$ cat src/rtl/exc_ctrl_if.sv
// Redirect handshake from the exception controller to fetch.
interface exc_ctrl_if #(
  parameter int ADDR_W = 32
) ();
  logic [ADDR_W-1:0] new_pc_o;
  logic              new_pc_valid_o;
  logic              new_pc_ready_i;

  modport master (
    output new_pc_o,
    output new_pc_valid_o,
    input  new_pc_ready_i
  );

  modport slave (
    input  new_pc_o,
    input  new_pc_valid_o,
    output new_pc_ready_i
  );
endinterface

$ cat src/rtl/exc_ctrl.sv
// MEM/WB exception and interrupt controller: trap decision,
// CP0 commit, pipeline flush and fetch redirect.
module exc_ctrl #(
  parameter int          ADDR_W       = 32,
  parameter int          EXC_TYPE_W   = 32,
  parameter logic [31:0] EXC_VECTOR   = 32'h0000_0020,
  parameter int          FLUSH_CYCLES = 2
) (
  input  logic                  clk,
  input  logic                  rst,
  input  logic                  mem_valid_i,
  input  logic [5:0]            mem_flags_i,
  input  logic [ADDR_W-1:0]     mem_pc_i,
  input  logic                  mem_is_slot_i,
  input  logic [31:0]           cp0_status_i,
  input  logic [31:0]           cp0_cause_i,
  input  logic [31:0]           cp0_epc_i,
  input  logic                  wb_cp0_we_i,
  input  logic [4:0]            wb_cp0_waddr_i,
  input  logic [31:0]           wb_cp0_data_i,
  output logic                  exception_en_o,
  output logic                  is_exception_o,
  output logic                  is_interrupt_o,
  output logic [EXC_TYPE_W-1:0] excepttype_o,
  output logic [ADDR_W-1:0]     pc_next_o,
  output logic                  is_slot_o,
  output logic                  flush_o,
  exc_ctrl_if.master            redir
);

  localparam logic [4:0] REG_STATUS = 5'd12;
  localparam logic [4:0] REG_CAUSE  = 5'd13;
  localparam logic [4:0] REG_EPC    = 5'd14;

  localparam logic [4:0] EC_INT  = 5'h00;
  localparam logic [4:0] EC_SYS  = 5'h08;
  localparam logic [4:0] EC_BRK  = 5'h09;
  localparam logic [4:0] EC_RI   = 5'h0a;
  localparam logic [4:0] EC_OV   = 5'h0c;
  localparam logic [4:0] EC_TRAP = 5'h0d;
  localparam logic [4:0] EC_ERET = 5'h0e;

  localparam logic [3:0] FC = 4'(FLUSH_CYCLES);

  typedef enum logic [1:0] {
    IDLE,
    FLUSH,
    REDIRECT
  } state_t;

  state_t state_q;
  state_t state_d;

  logic [3:0]        cnt_q;
  logic [4:0]        code_q;
  logic              int_q;
  logic              slot_q;
  logic [ADDR_W-1:0] pc_next_q;
  logic [ADDR_W-1:0] tgt_q;

  logic [31:0]       fwd_status;
  logic [31:0]       fwd_cause;
  logic [31:0]       fwd_epc;
  logic              int_cond;
  logic              hit;
  logic              is_int_d;
  logic [4:0]        code_d;
  logic [ADDR_W-1:0] pc_next_d;
  logic [ADDR_W-1:0] tgt_d;
  logic              unused_ok;

  // Only the software interrupt bits of Cause are writable by MTC0.
  always_comb begin
    fwd_status = cp0_status_i;
    fwd_cause  = cp0_cause_i;
    fwd_epc    = cp0_epc_i;
    if (wb_cp0_we_i) begin
      if (wb_cp0_waddr_i == REG_STATUS)
        fwd_status = wb_cp0_data_i;
      if (wb_cp0_waddr_i == REG_CAUSE)
        fwd_cause[9:8] = wb_cp0_data_i[9:8];
      if (wb_cp0_waddr_i == REG_EPC)
        fwd_epc = wb_cp0_data_i;
    end
  end

  assign int_cond = mem_valid_i
                  & fwd_status[0]
                  & ~fwd_status[1]
                  & (|(fwd_cause[15:8] & fwd_status[15:8]));

  assign unused_ok = ^{fwd_status[31:16], fwd_status[7:2],
                       fwd_cause[31:16], fwd_cause[7:0]};

  always_comb begin
    hit      = 1'b0;
    is_int_d = 1'b0;
    code_d   = EC_INT;
    if (int_cond) begin
      hit      = 1'b1;
      is_int_d = 1'b1;
    end else if (mem_valid_i) begin
      hit = 1'b1;
      if (mem_flags_i[0])      code_d = EC_RI;
      else if (mem_flags_i[1]) code_d = EC_OV;
      else if (mem_flags_i[2]) code_d = EC_TRAP;
      else if (mem_flags_i[3]) code_d = EC_SYS;
      else if (mem_flags_i[4]) code_d = EC_BRK;
      else if (mem_flags_i[5]) code_d = EC_ERET;
      else                     hit    = 1'b0;
    end
  end

  assign pc_next_d = mem_is_slot_i ? mem_pc_i - ADDR_W'(4)
                                   : mem_pc_i;
  assign tgt_d = (!is_int_d && code_d == EC_ERET)
               ? ADDR_W'(fwd_epc)
               : ADDR_W'(EXC_VECTOR);

  always_ff @(posedge clk) begin
    if (rst) begin
      state_q   <= IDLE;
      cnt_q     <= '0;
      code_q    <= '0;
      int_q     <= 1'b0;
      slot_q    <= 1'b0;
      pc_next_q <= '0;
      tgt_q     <= '0;
    end else begin
      state_q <= state_d;
      unique case (state_q)
        IDLE: begin
          if (hit) begin
            cnt_q     <= FC;
            code_q    <= code_d;
            int_q     <= is_int_d;
            slot_q    <= mem_is_slot_i;
            pc_next_q <= pc_next_d;
            tgt_q     <= tgt_d;
          end
        end
        FLUSH:    cnt_q <= cnt_q - 4'd1;
        REDIRECT: ;
        default:  ;
      endcase
    end
  end

  always_comb begin
    state_d = state_q;
    unique case (state_q)
      IDLE:     if (hit) state_d = FLUSH;
      FLUSH:    if (cnt_q == 4'd1) state_d = REDIRECT;
      REDIRECT: if (redir.new_pc_ready_i) state_d = IDLE;
      default:  state_d = IDLE;
    endcase
  end

  always_comb begin
    exception_en_o       = 1'b0;
    is_exception_o       = 1'b0;
    is_interrupt_o       = 1'b0;
    excepttype_o         = '0;
    pc_next_o            = '0;
    is_slot_o            = 1'b0;
    flush_o              = 1'b0;
    redir.new_pc_o       = '0;
    redir.new_pc_valid_o = 1'b0;
    if (state_q != IDLE) begin
      is_exception_o = ~int_q;
      is_interrupt_o = int_q;
      excepttype_o   = EXC_TYPE_W'(code_q);
      pc_next_o      = pc_next_q;
      is_slot_o      = slot_q;
      redir.new_pc_o = tgt_q;
    end
    if (state_q == FLUSH) begin
      flush_o        = 1'b1;
      exception_en_o = (cnt_q == FC);
    end
    if (state_q == REDIRECT)
      redir.new_pc_valid_o = 1'b1;
  end

endmodule
$ cat src/flat_wrapper.sv
// flat-port wrapper written by rule: the top's interface ports become plain ports
module exc_ctrl_flat 
#(
  parameter int          ADDR_W       = 32,
  parameter int          EXC_TYPE_W   = 32,
  parameter logic [31:0] EXC_VECTOR   = 32'h0000_0020,
  parameter int          FLUSH_CYCLES = 2
)
  (clk, rst, mem_valid_i, mem_flags_i, mem_pc_i, mem_is_slot_i, cp0_status_i, cp0_cause_i, cp0_epc_i, wb_cp0_we_i, wb_cp0_waddr_i, wb_cp0_data_i, exception_en_o, is_exception_o, is_interrupt_o, excepttype_o, pc_next_o, is_slot_o, flush_o, redir_new_pc_o, redir_new_pc_valid_o, redir_new_pc_ready_i);
  exc_ctrl_if #(.ADDR_W(ADDR_W)) redir_i ();
  input  logic clk;
  input  logic rst;
  input  logic mem_valid_i;
  input  logic [5:0] mem_flags_i;
  input  logic [ADDR_W-1:0] mem_pc_i;
  input  logic mem_is_slot_i;
  input  logic [31:0] cp0_status_i;
  input  logic [31:0] cp0_cause_i;
  input  logic [31:0] cp0_epc_i;
  input  logic wb_cp0_we_i;
  input  logic [4:0] wb_cp0_waddr_i;
  input  logic [31:0] wb_cp0_data_i;
  output logic exception_en_o;
  output logic is_exception_o;
  output logic is_interrupt_o;
  output logic [EXC_TYPE_W-1:0] excepttype_o;
  output logic [ADDR_W-1:0] pc_next_o;
  output logic is_slot_o;
  output logic flush_o;
  output wire logic [$bits(redir_i.new_pc_o)-1:0] redir_new_pc_o;
  output wire logic [$bits(redir_i.new_pc_valid_o)-1:0] redir_new_pc_valid_o;
  input wire logic [$bits(redir_i.new_pc_ready_i)-1:0] redir_new_pc_ready_i;
  assign redir_new_pc_o = redir_i.new_pc_o;
  assign redir_new_pc_valid_o = redir_i.new_pc_valid_o;
  assign redir_i.new_pc_ready_i = redir_new_pc_ready_i;
  exc_ctrl #(.ADDR_W(ADDR_W), .EXC_TYPE_W(EXC_TYPE_W), .EXC_VECTOR(EXC_VECTOR), .FLUSH_CYCLES(FLUSH_CYCLES)) u_core (.clk(clk), .rst(rst), .mem_valid_i(mem_valid_i), .mem_flags_i(mem_flags_i), .mem_pc_i(mem_pc_i), .mem_is_slot_i(mem_is_slot_i), .cp0_status_i(cp0_status_i), .cp0_cause_i(cp0_cause_i), .cp0_epc_i(cp0_epc_i), .wb_cp0_we_i(wb_cp0_we_i), .wb_cp0_waddr_i(wb_cp0_waddr_i), .wb_cp0_data_i(wb_cp0_data_i), .exception_en_o(exception_en_o), .is_exception_o(is_exception_o), .is_interrupt_o(is_interrupt_o), .excepttype_o(excepttype_o), .pc_next_o(pc_next_o), .is_slot_o(is_slot_o), .flush_o(flush_o), .redir(redir_i));
endmodule
$ cat config.mk
export PLATFORM = ihp-sg13g2
export DESIGN_NAME = exc_ctrl_flat
export DESIGN_NICKNAME = d
export VERILOG_FILES = /design/src/rtl/exc_ctrl_if.sv /design/src/rtl/exc_ctrl.sv /design/src/flat_wrapper.sv
export SDC_FILE = /design/constraint.sdc
export NUM_CORES = 1
export LEC_CHECK = 0
export BUFFER_PORTS_ARGS = -buffer_cell sg13g2_buf_2
export CORE_ASPECT_RATIO = 0.5
export CORE_MARGIN = 20
export CORE_UTILIZATION = 30
export DETAILED_ROUTE_END_ITERATION = 8
export PLACE_DENSITY_LB_ADDON = 0.25
export SLEW_MARGIN = 30
export SYNTH_ARGS = -nofsm -noshare
export SYNTH_HDL_FRONTEND = slang
export SYNTH_SLANG_ARGS = --single-unit
$ cat constraint.sdc
create_clock -name clk -period 1.84 [get_ports clk]
set_clock_uncertainty 0.15 [all_clocks]
set_input_delay 0.092 -clock clk [delete_from_list [all_inputs] [get_ports clk]]
set_output_delay 0.092 -clock clk [all_outputs]
set_load 0.01 [all_outputs]
## Yosys cells after proc, flatten, opt, wreduce, memory -nomap -nowiden

Cells that the tools add are included.

- Bits in registers: 77
- Input bits: 177

- Add/subtract/negate cells: 2
- Equal/unequal tests: 11
- Multiplexer cells: 40
- Bitwise logic cells: 6
- Reduce and logical (&&, ||, !) cells: 9

Operators with widths:

| kind | count |
|---|---|
| $mux 32 | 6 |
| $mux 5 | 8 |
| $mux 16 | 2 |
| $sub 32x3->32 const B | 1 |
| $eq 5x4->1 const B | 4 |
| $mux 1 | 15 |
| $mux 2 | 5 |
| $and 8x8->8 | 1 |
| $mux 4 | 2 |
| $pmux 4 s2 | 1 |
| $reduce_or 8->1 | 1 |
| $pmux 2 s3 | 1 |
| $eq 4x1->1 const B | 1 |
| $eq 4x2->1 const B | 1 |
| $ne 2x1->1 const B | 2 |
| $reduce_and 2->1 | 2 |
| $reduce_bool 2->1 | 2 |
| $sub 4x1->4 const B | 1 |
| $and 1x1->1 | 3 |
| $reduce_and 3->1 | 1 |
| $eq 2x1->1 const B | 1 |
| $eq 2x2->1 const B | 1 |
| $logic_not 2->1 | 1 |
| $ne 2x2->1 const B | 1 |
| 3 further kinds | 4 |

## Depth between registers and ports, before layout

Gate-level depths: netlist (run 1).

- Depth in word-level cells: 11
- Depth in mapped cells: 11
- Gate-level depth less buffers: 7

## Worst setup path before layout (run 1)

No wires, ideal clock.

- Path kind: in2reg
- Start: input wb_cp0_waddr_i[4]
- End: register u_core.tgt_q[0]
- Data arrival time: 1.419 ns
- Data required time: 1.573 ns
- Setup slack: 0.155 ns
- Stages on the path: 9
- Buffers on the path: 2
- Path through: nand2b_2 or4_1 buf_4 mux2_2 and4_1 a21oi_2 nor4_2 buf_8 a21o_1

- Longest elaborated chain between the ends: 10
- Elaborated cells between the ends (all ways): 23
- Those cells by class: 4 x eq/ne; 10 x mux; 5 x bitwise; 4 x reduce/logical

RTL lines:

| element | line | text |
|---|---|---|
| start: declaration | flat_wrapper.sv:21 | `input logic [4:0] wb_cp0_waddr_i;` |
| $eq 5x4->1, on equally long branches | exc_ctrl.sv:80, exc_ctrl.sv:78 |  |
| $mux 2 / $mux 16 (equally long branches) | exc_ctrl.sv:80, exc_ctrl.sv:78 |  |
| $mux 2 / $mux 16 (equally long branches) | exc_ctrl.sv:77 | `if (wb_cp0_we_i) begin` |
| $and 8x8->8, or another cell as far along | exc_ctrl.sv:90 | `& (\|(fwd_cause[15:8] & fwd_status[15:8]));` |
| $reduce_or 8->1 / $and 1x1->1 (equally long branches) | exc_ctrl.sv:90, exc_ctrl.sv:89 |  |
| $and 1x1->1 | exc_ctrl.sv:90 |  |
| $mux 5 / $mux 1 (equally long branches) | exc_ctrl.sv:99 | `if (int_cond) begin` |
| $eq 5x4->1 / $logic_not 1->1 (equally long branches) | exc_ctrl.sv:116 | `assign tgt_d = (!is_int_d && code_d == EC_ERET)` |
| $logic_and 1x1->1 | exc_ctrl.sv:116 |  |
| $mux 32 | exc_ctrl.sv:117 | `? ADDR_W'(fwd_epc)` |
| end signal: assignment | exc_ctrl.sv:139 | `tgt_q <= tgt_d;` |
| end: declaration | exc_ctrl.sv:59 | `logic [ADDR_W-1:0] tgt_q;` |

Parallel ways exist; a longest one is shown, timed or not.
A chain may end at the register's enable or synchronous reset.

## Final worst setup path (run 1)

- Start: input wb_cp0_waddr_i[4]
- End: register u_core.tgt_q[5]

Same word-level chain as after synthesis.

==> metrics, run 1 <==
Comb power frac=15.3%; total CTS buffers=17; part of the power in the clock network=between 30 and 40%; fin crit period=1.75 ns; Setup Crit Path Kind=in2reg; # DRC=0; worst path arrival time=between 1.5 and 2 ns; clock sinks=76; # port buffers=between 200 and 250; CP Capture Type=flip-flop; ratio of cells with drive above 1 in the final layout=a little under a quarter; final net count=between 1000 and 1500; final setup violation count=0; WL final=25200 um; Core Area=around 0.030 mm^2; Area Overhead vs Synth=55.5%; non-filler cells, final=between 1000 and 1500; Crit path required time=1.86 ns; maxcap violations=0; failing checks=max-fanout violations; register area=roughly 0.0037 mm^2; cell count after synthesis=between 600 and 700; count leader, synth=nor3_1; I/O pin count=279; sw frac=18.7%; YS warnings=1; placed cell count=around 940; largest net degree at the start of global routing=17; die width=288 um; post-synth cell types=37; H-tree lvl count=4; vias in the first global route=5534; register area share after synthesis=a little over 40%; peak supply drop=10.7 mV; TritonCTS clock tree=built; hold slack final=roughly 0.064 ns; status=finished, violations left; Vias=approximately 5300; Max clock buf depth=2; Net Switching=around 0.94 mW; Yosys top cell by area=dfrbpq_1; Tcrit/Tclk final=between 90% and 100%; Setup TNS=0 ns; Remaining Overflow, GRT=0; Reg power frac=47.5%; first-pass GRT wire length=~38000 um; Synth Cell Area=roughly 0.0093 mm^2; clock latency on the worst-skew pair=between 0.2 and 0.3 ns; Worst Setup Start Kind=input pin; Int Pwr=just over 4 mW; pwr dens=350 mW/mm^2; GRT Total Usage=6.95%; synthesized flop and latch total=between 70 and 80; post-synth top area share=between 40% and 50%; ys flop type=dfrbpq_1; root buf cell=buf_8; worst hold path type=in2reg; Multi-input gate area=between 0.004 and 0.005 mm^2; drt wl/cell=about 24 um; Routability Congestion=roughly 0.53; Slew Viols, Final=0; top post-synthesis cells by area=dfrbpq_1 40%, nor3_1 7.7%, mux2_1 6.9%, and2_1 6.3%, nor2_1 6.1%; Pre-Repair DR Iteration Count=4; die area=roughly 0.047 mm^2; RSZ-0062 raised after global routing=false; Commonest cells post-synth=79 x nor3_1, 78 x nor2_1, 76 x dfrbpq_1; HPWL after DPL=about 20000 um; initial antenna violation count=0; slew margin rel.=89.7%; final-layout fill cell count=around 1800; initial core utilization=a little under a third; max-fanout violation count=1; Slew @ Worst Pin=0.257 ns; tapcell count=0; Fmax=between 500 and 600 MHz; Routed Antenna Nets=0; Crit Path Max Fanout=8; Starting DRT DRC Count=230; Cell Rows=32; synthesized area per cell=approximately 15 um^2; Lkg Pwr=approximately 1100 nW; clock-pin slew on the worst setup and hold paths=about 0.030 ns; chip height=roughly 160 um; # diodes=0; post-detailed-route via-to-cell ratio=roughly 5; final hold violations=0
==> metrics by stage <==
step / total power [mW] / cell area (um^2) / utilization [%] / setup slack, ns
finish: 5.04 / 14400 / 47.9 / 0.0949
global route: 5.24 / 14400 / 47.9 / 0.00764
CTS: 5.09 / 14400 / 47.8 / 0.0599
detailed placement: 3.04 / 11800 / 39.5 / -0.0481
global placement: 3.03 / 11800 / 39.5 / -0.0371
floorplan: 2.76 / 9990 / - / 0.155
==> path summary, 6_finish.rpt <==
| path | start | to | slack [ns] | cells after the start |
|---|---|---|---|---|
| setup / recovery | wb_cp0_waddr_i[4] | u_core.tgt_q[5] | 0.09 | 11 |
| hold / removal | mem_flags_i[5] | u_core.code_q[1] | 0.06 | 5 |
| setup reg to reg | u_core.state_q[0] | u_core.tgt_q[5] | 0.23 | 6 |
| hold reg to reg | u_core.slot_q | u_core.slot_q | 0.15 | 2 |
==> flip-flops by register name (all words and copies together), names as in the netlist <==
signal,flops
u_core.cnt_q,4
u_core.slot_q,1
u_core.code_q,4
u_core.pc_next_q,32
u_core.tgt_q,32
u_core.int_q,1
u_core.state_q,2
==> power groups by stage <==
stage          logic [mW]  registers [mW]  clock network, mW
2_1_floorplan       0.363            2.40                  0
3_3_place_gp        0.616            2.41                  0
3_5_place_dp        0.625            2.41                  0
4_1_cts             0.770            2.39               1.93
5_1_grt             0.852            2.40               1.99
6_report            0.771            2.39               1.87
==> critical path: stages <==
cell and delay [ns]:
buf_2 0.06, nand2b_2 0.11, buf_1 0.09, nor4_1 0.14
buf_4 0.18, buf_1 0.15, nor2b_1 0.06, a21oi_1 0.07
dlygate4sd3_1 0.38, a21oi_1 0.06, dlygate4sd3_1 0.39
==> cell families after synthesis <==
| family | synth area share (%) |
|---|---|
| buffers and inverters | 10.3 |
| other | 0.157 |
| XOR/XNOR | 3.14 |
| AO/OA/AOI/OAI | 9.14 |
| flip-flops | 40.2 |
| multiplexers | 7.51 |
| AND/OR/NAND/NOR | 29.5 |
==> layer usage <==
metal   vias to the layer above  wire length [um]  global-route usage [%]
Metal1                     2897                 -                       -
Metal5                        -                 0                       0
Metal4                        0               638                   0.161
Metal2                     2340             16100                    20.5
Metal3                      100              8490                    8.76
==> layout make-up <==
type                    instances  share of cell area [%]
clock buffers                  17                    5.21
multi-input cells             440                    31.7
clock inverters                 4                   0.151
inverters                      45                    1.70
repair buffers                384                    30.1
tie cells                     104                    5.25
flip-flops and latches         76                    25.9
==> repair_timing <==
item                       4_1_cts  5_1_grt
resized for setup                0        2
setup endpoints to repair        0        4
hold endpoints to repair        69        0
hold buffers                   107        0
setup buffers                    0        1
==> layout by cell type, fill, tap and decap left out, types with 6 or more instances in the layout <==
cell type      instances
nor4_1                 9
dfrbpq_1              76
a21o_1                34
buf_1                 51
nor2b_1               12
tielo                 28
dlygate4sd3_1        107
and2_1                64
xnor2_1               15
buf_16                16
nand2_1               16
a21oi_1               18
a22oi_1                6
buf_2                213
o21ai_1               14
nor2_1                78
mux2_1                35
nand2b_1              11
nor3_1                78
buf_8                 11
or2_1                 13
tiehi                 76
inv_1                 49
No activity file was read; power rests on OpenSTA's default activity.
==> run 2: changes to the inputs <==
--- a/config.mk
+++ b/config.mk
@@ -5,6 +5,7 @@
 export SDC_FILE = /design/constraint.sdc
 export NUM_CORES = 1
 export LEC_CHECK = 0
+export ABC_AREA = 1
 export BUFFER_PORTS_ARGS = -buffer_cell sg13g2_buf_2
 export CORE_ASPECT_RATIO = 0.5
 export CORE_MARGIN = 20
==> metrics, run 2 <==
status=finished, violations left; failing checks=max-fanout violations; Synth Cell Area=between 0.009 and 0.01 mm^2; RSZ-0062 raised after global routing=true; worst hold path type=in2reg; worst reg2reg path endpoint=u_core.pc_next_q[2]; Commonest cells post-synth=222 x nor2_1, 125 x nand2_1, 76 x dfrbpq_1; clock latency on the worst-skew pair=0.29 ns; CP startpoint=wb_cp0_waddr_i[4]; first-pass GRT wire length=between 40000 and 50000 um; ys flop type=dfrbpq_1; clock-pin slew on the worst setup and hold paths=about 0.03 ns; largest net degree at the start of global routing=17; largest registers=u_core.pc_next_q (32), u_core.tgt_q (32); fin crit period=approximately 1.8 ns; top post-synthesis cells by area=dfrbpq_1 38%, nor2_1 16%, nand2_1 9.2%, nand3_1 6.2%, buf_1 4.2%; Pre-Repair DR Iteration Count=4; synthesized area per cell=between 10 and 15 um^2; Tcrit/Tclk final=97.3%; part of the power in the clock network=about 36%; synthesized flop and latch total=76; total power=~5.3 mW; YS warnings=1; most frequent cells in the layout=222 x nor2_1, 219 x buf_2, 124 x nand2_1, 95 x dlygate4sd3_1, 79 x inv_1; peak supply drop=between 5 and 6 mV; Core Area=~0.032 mm^2; die area=0.0500 mm^2; Setup Crit Path Kind=in2reg; max-fanout violation count=1; Net Switching=1.07 mW; total CTS buffers=17; Slew Viols, Final=0; sw frac=about a fifth; H-tree lvl count=4; worst path arrival time=between 1.5 and 2 ns; Critical R2R Launch=u_core.state_q[0]; Reg power frac=between 40% and 50%; Multi-input gate area=approximately 0.0051 mm^2; Crit path required time=between 1.5 and 2 ns; Yosys top cell by area=dfrbpq_1; die width=between 200 and 300 um; ratio of cells with drive above 1 in the final layout=between 20% and 30%; register area share after synthesis=between 30% and 40%; clock sinks=76; Comb power frac=roughly 18%; Vias=6130; final setup violation count=0; post-detailed-route via-to-cell ratio=between 4 and 5; Max clock buf depth=2; # DRC=0; TritonCTS clock tree=built; pre-CTS setup slack=-0.0161 ns; R2R cell count=11; Lkg Pwr=~1200 nW; final-layout fill cell count=around 2000; pwr dens=between 300 and 400 mW/mm^2; tapcell count=0; WL final=approximately 28000 um; Starting DRT DRC Count=between 200 and 300; vias in the first global route=about 6300; count leader, synth=nor2_1; cell count after synthesis=between 800 and 900; Worst Min Path Start=mem_pc_i[13]; Slew @ Worst Pin=~0.28 ns; initial antenna violation count=0; GRT Total Usage=7.23%; worst setup margin=roughly 0.050 ns; post-synth cell types=30; Cell Rows=33; root buf cell=buf_8; Crit Path Max Fanout=8; initial core utilization=30.9%; Remaining Overflow, GRT=0; Routed Antenna Nets=0; I/O pin count=279; Worst Setup Start Kind=input pin; final hold violations=0; # diodes=0; slew margin rel.=~90%; register area=roughly 0.0037 mm^2; chip height=between 150 and 200 um; Routability Congestion=~0.52; CP Capture Type=flip-flop; maxcap violations=0; Int Pwr=approximately 4.2 mW; drt wl/cell=around 22 um; HPWL after DPL=22400 um; Critical path destination=u_core.pc_next_q[2]; most common cell after layout, fill and taps aside=nor2_1; Area Overhead vs Synth=50.7%; r2r setup slk=between 0.15 and 0.2 ns; final net count=1451; Fmax=approximately 560 MHz; post-synth top area share=a little under two fifths; # port buffers=204
## run 2: kinds of logic after synthesis
logic type             synth area share (%)
AND/OR/NAND/NOR                        43.7
buffers and inverters                  10.6
flip-flops                             37.6
AO/OA/AOI/OAI                          5.55
XOR/XNOR                               2.34
other                                 0.146
## run 2: final cells by class
type	count	area share, %
Multi-Input combinational cell	612	34.3
Timing Repair Buffer	386	27.7
Sequential cell	76	24.9
Tie cell	104	5.06
Clock buffer	17	5.02
Inverter	77	2.83
Clock inverter	4	0.146
## run 2: layer usage
| layer | GRT usage (%) | vias up | wire length (um) |
|---|---|---|---|
| Metal1 | - | 3395 | - |
| Metal2 | 20.4 | 2633 | 17300 |
| Metal3 | 9.65 | 102 | 9800 |
| Metal4 | 0.183 | 0 | 721 |
| Metal5 | 0 | - | 0 |
## run 2: critical path, stage by stage
cell	delay, ns
buf_2	0.06
inv_1	0.03
nand2_1	0.06
nor2_2	0.11
buf_4	0.14
nand4_1	0.13
nand3_1	0.08
nand2_1	0.06
nor2_1	0.07
nand2_2	0.10
nand3_1	0.09
nand2_2	0.10
buf_8	0.10
buf_1	0.09
nand2_1	0.04
nand2_1	0.04
nor2_1	0.05
dlygate4sd3_1	0.36
## run 2: worst min path at each step
stage | end | slack [ns] | depth (start not counted)
floorplan | u_core.state_q[1] | 0.08 | 2
global placement | u_core.pc_next_q[0] | 0.14 | 2
detailed placement | u_core.pc_next_q[4] | 0.15 | 2
CTS | u_core.tgt_q[22] | 0.0008 | 6
global route | u_core.tgt_q[22] | 0.008 | 6
finish | u_core.pc_next_q[13] | 0.002 | 4
## run 2: power by group through the flow
stage               Combinational [mW]  Sequential [mW]  Clock, mW
finish                           0.934             2.47       1.87
global route                      1.05             2.48       1.98
CTS                              0.934             2.47       1.93
detailed placement               0.803             2.49          0
global placement                 0.793             2.49          0
floorplan                        0.505             2.48          0
## run 2: stage by stage
| stage | setup TNS, ns | hold WS, ns | utilization [%] | cell area (um^2) | cells |
|---|---|---|---|---|---|
| after global placement | 0 | 0.145 | 39.2 | 12600 | 1157 |
| final | 0 | 0.00165 | 46.6 | 14900 | 1276 |
| after global routing | -0.0704 | 0.00762 | 46.6 | 14900 | 1276 |
| after CTS | 0 | 0.000821 | 46.4 | 14900 | 1273 |
| after detailed placement | -0.0642 | 0.148 | 39.2 | 12600 | 1157 |
| after floorplan | 0 | 0.0818 | - | 10600 | 946 |
## run 2: what timing repair did
action,CTS,global route
setup buffers,0,3
endpoints found under the hold margin,71,0
hold buffers,95,0
setup endpoints to repair,0,6
resized for setup,0,6
==> run 3: changes to the inputs <==
--- a/config.mk
+++ b/config.mk
@@ -12,6 +12,7 @@
 export CORE_UTILIZATION = 30
 export DETAILED_ROUTE_END_ITERATION = 8
 export PLACE_DENSITY_LB_ADDON = 0.25
+export RECOVER_POWER = 100
 export SLEW_MARGIN = 30
 export SYNTH_ARGS = -nofsm -noshare
 export SYNTH_HDL_FRONTEND = slang
==> metrics, run 3 (same netlist as run 2, synthesis figures left out) <==
Crit path required time=about 1.9 ns; failing checks=max-fanout violations; Starting DRT DRC Count=approximately 270; Net Switching=1.07 mW; post-detailed-route via-to-cell ratio=slightly below 5; CP Capture Type=flip-flop; largest net degree at the start of global routing=17; Int Pwr=between 4 and 5 mW; critical-path cell list=buf_2 -> inv_1 -> nand2_1 -> nor2_2 -> buf_4 -> nand4_1 -> nand3_1 -> nand2_1 -> nor2_1 -> nand2_2 -> nand3_1 -> nand2_2 -> buf_8 -> buf_1 -> nand2_1 -> nand2_1 -> nor2_1 -> dlygate4sd3_1; Tcrit/Tclk final=a little over nine tenths; vias in the first global route=between 6000 and 7000; TritonCTS clock tree=built; Remaining Overflow, GRT=0; die area=around 0.050 mm^2; Routability Congestion=around 0.52; ratio of cells with drive above 1 in the final layout=approximately a fifth; # port buffers=between 200 and 250; fin util=around 47%; worst hold path type=in2reg; worst path arrival time=between 1.5 and 2 ns; total CTS buffers=17; sw frac=20.3%; Area Overhead vs Synth=50.5%; Slew @ Worst Pin=between 0.2 and 0.3 ns; max-fanout violation count=1; chip height=between 150 and 200 um; HPWL after DPL=between 20000 and 25000 um; tapcell count=0; Reg power frac=a little under half; clock-pin slew on the worst setup and hold paths=~0.030 ns; slew margin rel.=a little under 90%; Pre-Repair DR Iteration Count=4; initial core utilization=slightly above 30%; CP most frequent cell=nand2_1; Lkg Pwr=around 1200 nW; CP max stage delay=~0.36 ns; first-pass GRT wire length=around 42000 um; clock sinks=76; pre-CTS setup slack=-0.0161 ns; Slew Viols, Final=0; most frequent cells in the layout=222 x nor2_1, 210 x buf_2, 124 x nand2_1, 95 x dlygate4sd3_1, 79 x inv_1; part of the power in the clock network=~36%; Setup Crit Path Kind=in2reg; Worst Setup Start Kind=input pin; Comb power frac=17.7%; final hold violations=0; # diodes=0; CP max-delay cell=dlygate4sd3_1; final setup violation count=0; # DRC=0; root buf cell=buf_8; die width=around 300 um; clock latency on the worst-skew pair=between 0.2 and 0.3 ns; status=finished, violations left; initial antenna violation count=0; worst setup margin=between 0.04 and 0.05 ns; drt wl/cell=roughly 22 um; H-tree lvl count=4; Core Area=0.0320 mm^2; RSZ-0062 raised after global routing=true; most common cell after layout, fill and taps aside=nor2_1; WL final=27900 um; Cell Rows=33; peak supply drop=a little over 5 mV; maxcap violations=0; Crit Path Max Fanout=8; final net count=around 1500; I/O pin count=279; Routed Antenna Nets=0; GRT Total Usage=under 10%; pwr dens=about 350 mW/mm^2; Vias=6128; fin crit period=around 1.8 ns; largest registers=u_core.pc_next_q (32), u_core.tgt_q (32); Fmax=559 MHz; Max clock buf depth=2
## run 3: cell types whose count changed in the layout (fill, tap and decap cells not counted)
cell	previous run	this run
buf_1	65	74
buf_2	219	210
## run 3: what timing repair did
action                     4_1_cts  5_1_grt
hold endpoints to repair        71        0
gates resized for setup          0        6
setup buffers                    0        3
setup endpoints to repair        0        6
hold buffers                    95        0
## run 3: power by group through the flow
stage                     Combinational (mW)  Clock (mW)  Sequential, mW
after floorplan                        0.505           0            2.48
after global placement                 0.793           0            2.49
after detailed placement               0.803           0            2.49
after CTS                              0.934        1.93            2.47
after global routing                    1.05        1.98            2.48
final                                  0.932        1.88            2.47
## run 3: worst max-delay path, delay by kind of cell
kind | cells | cell delay [ns]
simple gates | 12 | 0.93
buf+inv | 6 | 0.78
## run 3: layout make-up
| type | count | area (um^2) |
|---|---|---|
| Sequential cell | 76 | 3720 |
| Multi-Input combinational cell | 612 | 5130 |
| Clock inverter | 4 | 21.8 |
| Clock buffer | 17 | 749 |
| Fill cell | 2029 | 17100 |
| Inverter | 77 | 423 |
| Timing Repair Buffer | 386 | 4110 |
| Tie cell | 104 | 755 |
## run 3: final timing paths
kind                   startpoint                   end  slack [ns]  depth (start not counted)
min reg2reg  u_core.pc_next_q[21]  u_core.pc_next_q[21]        0.16                          2
max             wb_cp0_waddr_i[4]   u_core.pc_next_q[2]        0.05                         18
max reg2reg     u_core.state_q[0]   u_core.pc_next_q[2]        0.19                         11
min                  mem_pc_i[13]  u_core.pc_next_q[13]       0.001                          4
## run 3: metal layers
metal | vias to the layer above | wire, um | GRT usage (%)
Metal4 | 0 | 701 | 0.183
Metal3 | 108 | 9780 | 9.65
Metal2 | 2624 | 17400 | 20.4
Metal5 | - | 0 | 0
Metal1 | 3396 | - | -
## run 3: stage by stage
stage               total power [mW]  instances  instance area [um^2]  TNS [ns]  hold slack, ns
floorplan                       2.98        946                 10600         0          0.0818
global placement                3.28       1157                 12600         0           0.145
detailed placement              3.29       1157                 12600   -0.0642           0.148
CTS                             5.33       1273                 14900         0        0.000821
global route                    5.51       1276                 14900   -0.0704         0.00762
finish                          5.28       1276                 14900         0         0.00115
